`config.mk`:
```
export PLATFORM = asap7
export DESIGN_NAME = pet_core
export DESIGN_NICKNAME = d
export VERILOG_FILES = /design/src/rtl/pet_core.sv
export SDC_FILE = /design/constraint.sdc
export NUM_CORES = 1
export LEC_CHECK = 0
export CELL_PAD_IN_SITES_DETAIL_PLACEMENT = 0
export CELL_PAD_IN_SITES_GLOBAL_PLACEMENT = 1
export CORE_MARGIN = 1.2
export CORE_UTILIZATION = 45
export CORNER = TC
export DETAILED_ROUTE_END_ITERATION = 10
export DONT_BUFFER_PORTS = 1
export GPL_TIMING_DRIVEN = 0
export PLACE_DENSITY_LB_ADDON = 0.12
export SLEW_MARGIN = 20
export SYNTH_ARGS = -nofsm -noshare
export SYNTH_HDL_FRONTEND = slang
export SYNTH_SLANG_ARGS = --single-unit
export TNS_END_PERCENT = 50
```
`constraint.sdc`:
```
# times in ps, capacitances in fF
create_clock -name clk -period 1637 [get_ports clk]
set_clock_uncertainty 15 [all_clocks]
set_input_delay 163.7 -clock clk [delete_from_list [all_inputs] [get_ports clk]]
set_output_delay 163.7 -clock clk [all_outputs]
set_load 1 [all_outputs]
```
`src/rtl/pet_core.sv`:
```
// rtl/pet_core.sv - virtual pet: debounced buttons, pet state machine, attribute engine
// Attributes decay on game ticks and recover through actions; death holds until rst.
module pet_core #(
  parameter int ATTR_W       = 8,
  parameter int TICK_DIV     = 50000000,
  parameter int DECAY_TICKS  = 4,
  parameter int ACTION_STEP  = 32,
  parameter int ACTION_TICKS = 4,
  parameter int SLEEP_TICKS  = 8,
  parameter int DEBOUNCE_CYC = 16
) (
  input  logic              clk,
  input  logic              rst,
  input  logic              b1,
  input  logic              b2,
  output logic [2:0]        estado,
  output logic [ATTR_W-1:0] fome,
  output logic [ATTR_W-1:0] felicidade,
  output logic [ATTR_W-1:0] sono,
  output logic              morreu,
  output logic              tick
);

  localparam logic [ATTR_W-1:0] MAX = '1;
  localparam int TW      = $clog2(TICK_DIV);
  localparam int DW      = $clog2(DECAY_TICKS + 1);
  localparam int BW      = $clog2(DEBOUNCE_CYC + 1);
  localparam int DUR_MAX = (ACTION_TICKS > SLEEP_TICKS) ? ACTION_TICKS : SLEEP_TICKS;
  localparam int RW      = $clog2(DUR_MAX + 1);

  typedef enum logic [2:0] {
    OCIOSO    = 3'd0,
    COMENDO   = 3'd1,
    BRINCANDO = 3'd2,
    DORMINDO  = 3'd3,
    MORTO     = 3'd4
  } state_t;

  typedef logic signed [ATTR_W+1:0] sw_t;
  localparam sw_t STEP = sw_t'(ACTION_STEP);

  state_t          st;
  logic [TW-1:0]   tcnt;
  logic [DW-1:0]   dcnt;
  logic [RW-1:0]   dur;
  logic [1:0]      raw, sy0, sy1, lvl, ev;
  logic [BW-1:0]   dbc [2];
  logic            decay, dead;
  sw_t             f_sum, h_sum, s_sum;

  assign raw    = {b2, b1};
  assign tick   = (tcnt == TW'(TICK_DIV - 1));
  assign estado = st;
  assign decay  = tick && (dcnt == DW'(DECAY_TICKS - 1));
  assign dead   = (fome == MAX) || (sono == MAX) || (felicidade == '0);

  always_ff @(posedge clk or posedge rst) begin
    if (rst) tcnt <= '0;
    else if (tick) tcnt <= '0;
    else tcnt <= tcnt + 1'b1;
  end

  // Level changes only after DEBOUNCE_CYC consecutive samples disagree with it;
  // the press event fires together with the 0->1 level change.
  always_ff @(posedge clk or posedge rst) begin
    if (rst) begin
      sy0 <= '0;
      sy1 <= '0;
      lvl <= '0;
      ev  <= '0;
      for (int i = 0; i < 2; i++) dbc[i] <= '0;
    end else begin
      sy0 <= raw;
      sy1 <= sy0;
      for (int i = 0; i < 2; i++) begin
        ev[i] <= 1'b0;
        if (sy1[i] == lvl[i]) begin
          dbc[i] <= '0;
        end else if (dbc[i] == BW'(DEBOUNCE_CYC - 1)) begin
          lvl[i] <= sy1[i];
          ev[i]  <= sy1[i];
          dbc[i] <= '0;
        end else begin
          dbc[i] <= dbc[i] + 1'b1;
        end
      end
    end
  end

  always_comb begin
    f_sum = sw_t'(fome) + sw_t'(decay) - ((st == COMENDO) ? STEP : sw_t'(0));
    h_sum = sw_t'(felicidade) - sw_t'(decay) + ((st == BRINCANDO) ? STEP : sw_t'(0));
    s_sum = sw_t'(sono) + sw_t'(decay) + sw_t'(st == BRINCANDO)
            - ((st == DORMINDO) ? STEP : sw_t'(0));
  end

  function automatic logic [ATTR_W-1:0] sat(input sw_t v);
    if (v < 0) return '0;
    else if (v > sw_t'(MAX)) return MAX;
    else return v[ATTR_W-1:0];
  endfunction

  always_ff @(posedge clk or posedge rst) begin
    if (rst) begin
      st         <= OCIOSO;
      fome       <= '0;
      felicidade <= MAX;
      sono       <= '0;
      morreu     <= 1'b0;
      dcnt       <= '0;
      dur        <= '0;
    end else begin
      if (tick) begin
        dcnt <= (dcnt == DW'(DECAY_TICKS - 1)) ? '0 : dcnt + 1'b1;
        if (st != MORTO) begin
          fome       <= sat(f_sum);
          felicidade <= sat(h_sum);
          sono       <= sat(s_sum);
        end
      end
      morreu <= 1'b0;
      if (st == MORTO || dead) begin
        st     <= MORTO;
        morreu <= 1'b1;
      end else begin
        case (st)
          OCIOSO: begin
            if (ev[0] && ev[1]) begin
              st  <= DORMINDO;
              dur <= RW'(SLEEP_TICKS);
            end else if (ev[0]) begin
              st  <= COMENDO;
              dur <= RW'(ACTION_TICKS);
            end else if (ev[1]) begin
              st  <= BRINCANDO;
              dur <= RW'(ACTION_TICKS);
            end
          end
          default: begin
            if (tick) begin
              if (dur == RW'(1)) st <= OCIOSO;
              dur <= dur - 1'b1;
            end
          end
        endcase
      end
    end
  end

endmodule
```
==> summary.md, run 1 <==
| Metric | Value |
|---|---|
| Adder-cell share of the synthesized area | `0.8794%` |
| Clock Sink Count | `79` |
| WHS Endpoint | `sy1[0]` |
| RR Endpoint | `sono[1]` |
| Crit Path Category | `reg -> reg` |
| Total track usage | `just over 7%` |
| Vias in the first global route | `4400` |
| Hold Crit Depth | `1` |
| Pre-antenna DRT Iters | `4` |
| CP startpoint kind | `flop` |
| Grt M4 use | `2.124%` |
| Avg Cell Area, Syn | `around 0.14 um2` |
| CP required | `around 1700 ps` |
| Fillers | `806` |
| Worst Path Max Fanout | `10` |
| Gr busiest metal | `M2` |
| Longest Clk Path Bufs | `2` |
| Cell taking the most area after synthesis | `DFFASRHQNx1` |
| Rows | `45` |
| CTS resizes | `0` |
| RSZ-0062 raised after global routing | `no` |
| I/O Pins | `33` |
| Synth Instances | `about 500` |
| Sequential share of the synthesized area | `43.01%` |
| Relative slew margins | `a little over two thirds` |
| Total Routed Length | `roughly 1300 um` |
| Run status | `finished clean` |
| Number of antenna diodes | `0` |
| Max Cap Viol | `0` |
| Share of cells above drive strength 1 | `20.71%` |
| Worst-Skew Late Latency | `66 ps` |
| Power per cell area | `a little under 1000 nW/um2` |
| Die X | `14.84 um` |
| Vias per cell | `6.991` |
| Count leader, synth | `DFFASRHQNx1` |
| Yosys cell types | `37` |
| Fmax | `1683 MHz` |
| CTS clock-pin slew for the worst setup and hold paths | `between 20 and 30 ps` |
| Top FF cell, synth | `DFFASRHQNx1` |
| CTS tree | `built` |
| Root buf cell | `BUFx4` |
| Reg2Reg Launch Point | `tcnt[0]` |
| First-pass GRT wire length | `roughly 2100 um` |
| Worst Tran Pin Value | `between 90 and 100 ps` |
| Post-CTS setup buffer count | `0` |
| Maximum vdd ir drop | `just over 0.0004 V` |
| Mapped cell area | `between 60 and 70 um2` |
| Syn. warnings | `1` |
| R2r setup slk | `between 1000 and 1500 ps` |
| CP arrival | `625 ps` |
| HP Class | `reg -> reg` |
| Port Buffers | `0` |
| Area of the core | `150.2 um2` |
| Post-DP HPWL | `roughly 1000 um` |
| Die area | `about 220 um2` |
| CTS H-tree depth | `3` |
| Grt ovf | `0` |
| Worst hold margin | `about 31 ps` |
| CP Capture Type | `flop` |
| Chip Height | `approximately 15 um` |
| Largest family of logic cells by synthesized area | `simple AND/OR/NAND/NOR gates` |
| Fraction of registers with async set/reset | `100.0%` |
| Period utilization | `36.30%` |
| Initial core utilization | `a little under half` |
| Global routing usage on M2 | `between 15 and 20%` |
| Setup TNS | `0 ps` |
| # DRC | `0` |
| CTS Hold Buffers Added | `0` |
| FF+latch count, synth | `79` |
| First-iteration detailed-routing DRC count | `slightly below 70` |
| Hold_sp | `sy0[0]` |
| Final worst path period need | `594.3 ps` |
| Vias | `~4800` |
| Top cell type's share of synthesized area | `43.01%` |
| Grt M3 use | `14.89%` |
| Largest cells by area after synthesis | `DFFASRHQNx1 43%, AO21x1 6.3%, AND3x1 4.6%, NOR2x1 3.8%, INVx1 3.6%` |
| Nets | `just under 600` |
| Routed Antenna Nets | `0` |
| GPL Wtd Cong | `approximately 0.54` |
| Post-synthesis compound-gate area fraction | `between 15 and 20%` |
| Lkg Pwr | `60.88 nW` |
| Final Max Slew Viols | `0` |
| Xor and xnor area share after synthesis | `~5.8%` |
| Largest net degree at the start of global routing | `30` |
| Final hold violations | `0` |
| Setup-failing EPs final | `0` |
| Worst R2R Path Depth | `15` |
| CTS buffer count | `9` |
| Synth cell count leaders | `79 x DFFASRHQNx1, 58 x INVx1, 50 x AO21x1, 37 x AND3x1, 30 x NOR2x1` |
| Simple-Gate Fraction of Synth Area | `a little over a quarter` |
| Area Growth Syn to Fin | `12.73%` |
| Wire length per cell | `1.909 um` |
cells in the final DEF (no fill, tap or decap), types with 5 or more instances in the layout:
cell type    instances
XNOR2x2             10
INVx1               57
TIEHIx1             79
NAND2x1             22
OA211x2              5
AO21x1              50
AND3x1              37
AND4x1              16
AOI21x1             11
BUFx4                9
OAI21x1             14
BUFx2               11
NOR2x1              30
DFFASRHQNx1         79
AND2x2              22
OA21x2              16
OR5x1                9
OR4x1               10
OR2x2               15
OR3x1               27
XOR2x2              14
final cells by class:
cell class | count | area, um2 | area share [%]
well taps | 90 | 2.624 | 3.343
flip-flops and latches | 79 | 29.95 | 38.15
clock buffers | 10 | 1.123 | 1.430
tie cells | 79 | 3.455 | 4.402
clock inverters | 6 | 1.035 | 1.319
inverters | 60 | 2.683 | 3.418
plain buffers | 15 | 1.152 | 1.467
repair buffers | 2 | 0.6415 | 0.8172
multi-input cells | 343 | 35.84 | 45.65
sequential cells by signal, summed over array words and instances (netlist names):
signal	cells
tcnt	26
dur	4
dcnt	3
felicidade	8
sy0	2
lvl	2
sy1	2
ev	2
sono	8
morreu	1
fome	8
dbc	10
estado	3
worst max-delay path by stage:
stage / from / to / slack [ps] / cells after the start
final: tcnt[0] / sono[1] / 1043 / 15
after global routing: tcnt[0] / sono[1] / 1024 / 15
after CTS: tcnt[0] / sono[4] / 1043 / 15
after detailed placement: tcnt[0] / sono[4] / 1045 / 15
after global placement: tcnt[0] / sono[4] / 1048 / 15
after floorplan: tcnt[0] / sono[4] / 1085 / 15
critical path: stages, from the launching register on:
cell and delay (ps):
DFFASRHQNx1 84, OR5x1 48, BUFx3 26, NOR3x1 33, NAND3x1 25, NOR2x1 27, FAx1 40, OR3x1 45
OR3x1 32, AND3x1 17, OA211x2 30, BUFx2 28, OR4x1 46, BUFx3 31, AO21x1 27, AOI22x1 15
cells by family (layout without fill, tap and decap cells):
family                     after synthesis  count (layout)
other                                    1              79
buffers and inverters                   75              93
xor gates and xnor gates                25              25
DFF                                     79              79
AOI/OAI and AO/OA                      114             114
adders and majority gates                3               3
and+or+nand+nor                        201             201
through the flow:
step	std cells	util, %	power [W]	cell area [um2]	setup slack [ps]
floorplan	576	-	0.00003841	73.05	1085
global placement	666	50.36	0.00003872	75.67	1048
detailed placement	668	50.81	0.00003923	76.34	1045
CTS	684	52.25	0.00007665	78.50	1043
global route	684	52.25	0.00007899	78.50	1024
finish	684	52.25	0.00007562	78.50	1043
where the power goes:
group	total, W	internal, W	switching [W]
Clock	0.0000375	0.0000148	0.0000227
Sequential	0.0000340	0.0000335	0.000000488
Combinational	0.00000408	0.00000121	0.00000282
metal layers:
metal,wire [um],share of wire (%)
M2,524,40
M3,665,51
M6,0,0
M4,84,6.4
M7,0,0
M5,32,2.5
Power figures use the tool's default switching activity.
==> inputs of run 2 (changes only) <==
--- a/config.mk
+++ b/config.mk
@@ -5,6 +5,7 @@
 export SDC_FILE = /design/constraint.sdc
 export NUM_CORES = 1
 export LEC_CHECK = 0
+export ABC_AREA = 1
 export CELL_PAD_IN_SITES_DETAIL_PLACEMENT = 0
 export CELL_PAD_IN_SITES_GLOBAL_PLACEMENT = 1
 export CORE_MARGIN = 1.2
==> constraint.sdc (replaced) <==
# times in ps, capacitances in fF
create_clock -name clk -period 563 [get_ports clk]
set_clock_uncertainty 15 [all_clocks]
set_input_delay 56.3 -clock clk [delete_from_list [all_inputs] [get_ports clk]]
set_output_delay 56.3 -clock clk [all_outputs]
set_load 1 [all_outputs]
==> summary.md, run 2 <==
| Metric | Value |
|---|---|
| Run status | `finished clean` |
| Wire length per cell | `1.730 um (-9.4%)` |
| Top flop regs | `tcnt x26, dbc x10` |
| Post-CTS setup buffer count | `0 (unchanged)` |
| Final hold violations | `0 (unchanged)` |
| Setup-failing EPs final | `0 (unchanged)` |
| Rows | `47 (+4.4%)` |
| Top reg by flops | `tcnt` |
| Adder-cell share of the synthesized area | `0.8118% (-0.068 points)` |
| Top FF cell, synth | `DFFASRHQNx1` |
| Fillers | `914 (+13%)` |
| CP arrival | `531 ps (-94 ps)` |
| CTS H-tree depth | `3 (unchanged)` |
| Area Growth Syn to Fin | `12.50%` |
| Max FFs per register | `26 (unchanged)` |
| GPL Wtd Cong | `0.5494 (+0.99%)` |
| Post-DP HPWL | `993.5 um (about the same)` |
| Root buf cell | `BUFx4` |
| First-iteration detailed-routing DRC count | `99 (+46%)` |
| CTS Hold Buffers Added | `9 (+9)` |
| CTS tree | `built` |
| Power per cell area | `2587 nW/um2 (+170%)` |
| HP Class | `in -> async` |
| Top cell type's share of synthesized area | `39.70% (-3.3 points)` |
| Register area | `29.95 um2 (unchanged)` |
| Share of cells above drive strength 1 | `24.43% (+3.7 points)` |
| Worst-Skew Late Latency | `67 ps (about the same)` |
| CP startpoint kind | `flop` |
| First-pass GRT wire length | `2150 um (+1.7%)` |
| CTS clock-pin slew for the worst setup and hold paths | `28 ps (about the same)` |
| Lkg Pwr | `67.35 nW (+11%)` |
| Fmax | `2049 MHz (+22%)` |
| Vias in the first global route | `4372 (-0.64%)` |
| Post-synthesis compound-gate area fraction | `16.08% (-1.5 points)` |
| # DRC | `0 (unchanged)` |
| Largest family of logic cells by synthesized area | `simple AND/OR/NAND/NOR gates` |
| Count leader, synth | `INVx1` |
| Relative slew margins | `74.78% (+5.1 points)` |
| Die X | `15.35 um (+3.4%)` |
| Cell taking the most area after synthesis | `DFFASRHQNx1` |
| Crit Path Category | `reg -> reg` |
| Final worst path period need | `488.1 ps (-106.2 ps)` |
| CTS resizes | `0 (unchanged)` |
| Chip Height | `15.35 um (+3.4%)` |
| Nets | `657 (+10%)` |
| Max Cap Viol | `0 (unchanged)` |
| FF+latch count, synth | `79 (unchanged)` |
| Yosys cell types | `39 (+5.4%)` |
| Vias | `4729 (-1.1%)` |
| Total Routed Length | `1296 um (-0.77%)` |
| Initial core utilization | `46.25% (-0.092 points)` |
| Pre-antenna DRT Iters | `4 (unchanged)` |
| Finished Cell Area | `84.87 um2 (+8.1%)` |
| Simple-Gate Fraction of Synth Area | `30.44% (+3.3 points)` |
| Routed Antenna Nets | `0 (unchanged)` |
| Fraction of registers with async set/reset | `100.0% (unchanged)` |
| Largest cells by area after synthesis | `DFFASRHQNx1 40%, NOR2x1 7.7%, INVx1 5.1%, XOR2x2 5.1%, AO21x1 3.9%` |
| Avg Cell Area, Syn | `0.1372 um2 (-1.9%)` |
| Synth cell count leaders | `88 x INVx1, 79 x DFFASRHQNx1, 66 x NOR2x1, 34 x AO21x1` |
| Die area | `235.5 um2 (+7.0%)` |
| Xor and xnor area share after synthesis | `5.760% (-0.019 points)` |
| Vias per cell | `6.314 (-9.7%)` |
| Area of the core | `163.1 um2 (+8.5%)` |
| Period utilization | `86.69% (+50 points)` |
| Longest Clk Path Bufs | `2 (unchanged)` |
| Final Max Slew Viols | `0 (unchanged)` |
| Syn. warnings | `1 (unchanged)` |
| Number of antenna diodes | `0 (unchanged)` |
| Multi-input logic area | `40.05 um2 (+12%)` |
| CP Capture Type | `flop` |
| RSZ-0062 raised after global routing | `no` |
| Total track usage | `7.216% (-0.044 points)` |
| Worst Path Max Fanout | `7 (-3)` |
| Worst Tran Pin Value | `80.71 ps (-16.43 ps)` |
| Synth Instances | `550 (+10%)` |
| CTS buffer count | `9 (unchanged)` |
| Port Buffers | `0 (unchanged)` |
| Area after DPL | `82.26 um2 (+7.8%)` |
| Grt ovf | `0 (unchanged)` |
| Commonest non-fill, non-tap cell in the layout | `INVx1` |
| Largest net degree at the start of global routing | `32 (+6.7%)` |
| Final Util | `52.04% (-0.21 points)` |
| Setup TNS | `0 ps (unchanged)` |
| I/O Pins | `33 (unchanged)` |
| Clock Sink Count | `79 (unchanged)` |
| Mapped cell area | `75.44 um2 (+8.3%)` |
| Most frequent cells in the layout | `87 x INVx1, 79 x DFFASRHQNx1, 79 x TIEHIx1` |
| CP required | `606 ps (-1062 ps)` |
| Sequential share of the synthesized area | `39.70% (-3.3 points)` |
| Overall power | `0.0002196 W (+190%)` |
| Maximum vdd ir drop | `0.0009697 V (+130%)` |
==> run 2: changes by cell type after synthesis, moves of 10 or more <==
cell	change
AND4x1	-11
AO21x1	-16
INVx1	+30
NAND2x1	+10
NAND2x2	+14
NOR2x1	+36
NOR2x2	+10
OR2x2	-12
OR3x1	-20
XOR2x2	+10
==> run 2: stage by stage <==
step | setup WS (ps) | hold WS (ps) | cells
2_1_floorplan | 112.3 | 30.92 | 628
3_3_place_gp | 75.73 | 30.97 | 722
3_5_place_dp | 75.88 | 30.98 | 724
4_1_cts | 69.04 | 0.9435 | 749
5_1_grt | 45.20 | 0.1370 | 749
6_report | 74.94 | 3.314 | 749
==> run 2: where the power goes <==
group	switching (W)	internal, W	total (W)
logic	0.00000897	0.00000347	0.0000125
registers	0.000000969	0.0000972	0.0000982
clock network	0.0000671	0.0000418	0.000109
==> run 2: worst paths after layout <==
path	start	to	slack, ps	cells past startpoint
min in group clk	b2	sy0[1]	5	3
max	tcnt[15]	sono[0]	75	17
max reg2reg	tcnt[15]	sono[0]	75	17
min reg2reg	sy0[1]	sy1[1]	31	1
max in group asynchronous	rst	tcnt[24]	455	4
min	rst	felicidade[4]	3	3
==> run 2: critical path: stages (launching register included) <==
cell and delay, ps:
DFFASRHQNx1 78, NOR2x1 23, INVx1 19, NOR2x2 15, NAND2x2 15, NOR2x2 16
NAND3x2 28, INVx1 25, FAx1 36, NOR2x1 25, AND2x2 32, NOR2x1 21
OAI21x1 19, INVx1 12, AND4x1 32, INVx1 16, NAND2x2 29, OAI22x1 20
==> run 2: layout make-up <==
type | count | area share [%]
multi-input cells | 360 | 47.19
flip-flops and latches | 79 | 35.29
inverters | 100 | 5.429
tie cells | 79 | 4.071
well taps | 94 | 3.230
repair buffers | 11 | 1.529
clock buffers | 10 | 1.288
clock inverters | 6 | 1.014
plain buffers | 10 | 0.9620
==> run 2: cell families after synthesis <==
group | Yosys count
other cells | 1
compound gates | 112
flops | 79
fa+ha+maj | 3
buf+inv | 110
simple gates | 218
xor+xnor | 27
==> run 2: per-layer routing <==
layer  global-route usage, %  part of all wire, %  vias to the layer above  routed length [um]
M1                         -                    -                     1865                   -
M2                     17.23                   42                     2684                 538
M5                     2.335                  2.9                        0                  37
M4                     1.680                  6.1                       30                  79
M7                         0                    0                        -                   0
M6                         0                    0                        0                   0
M3                     14.05                   49                      150                 640
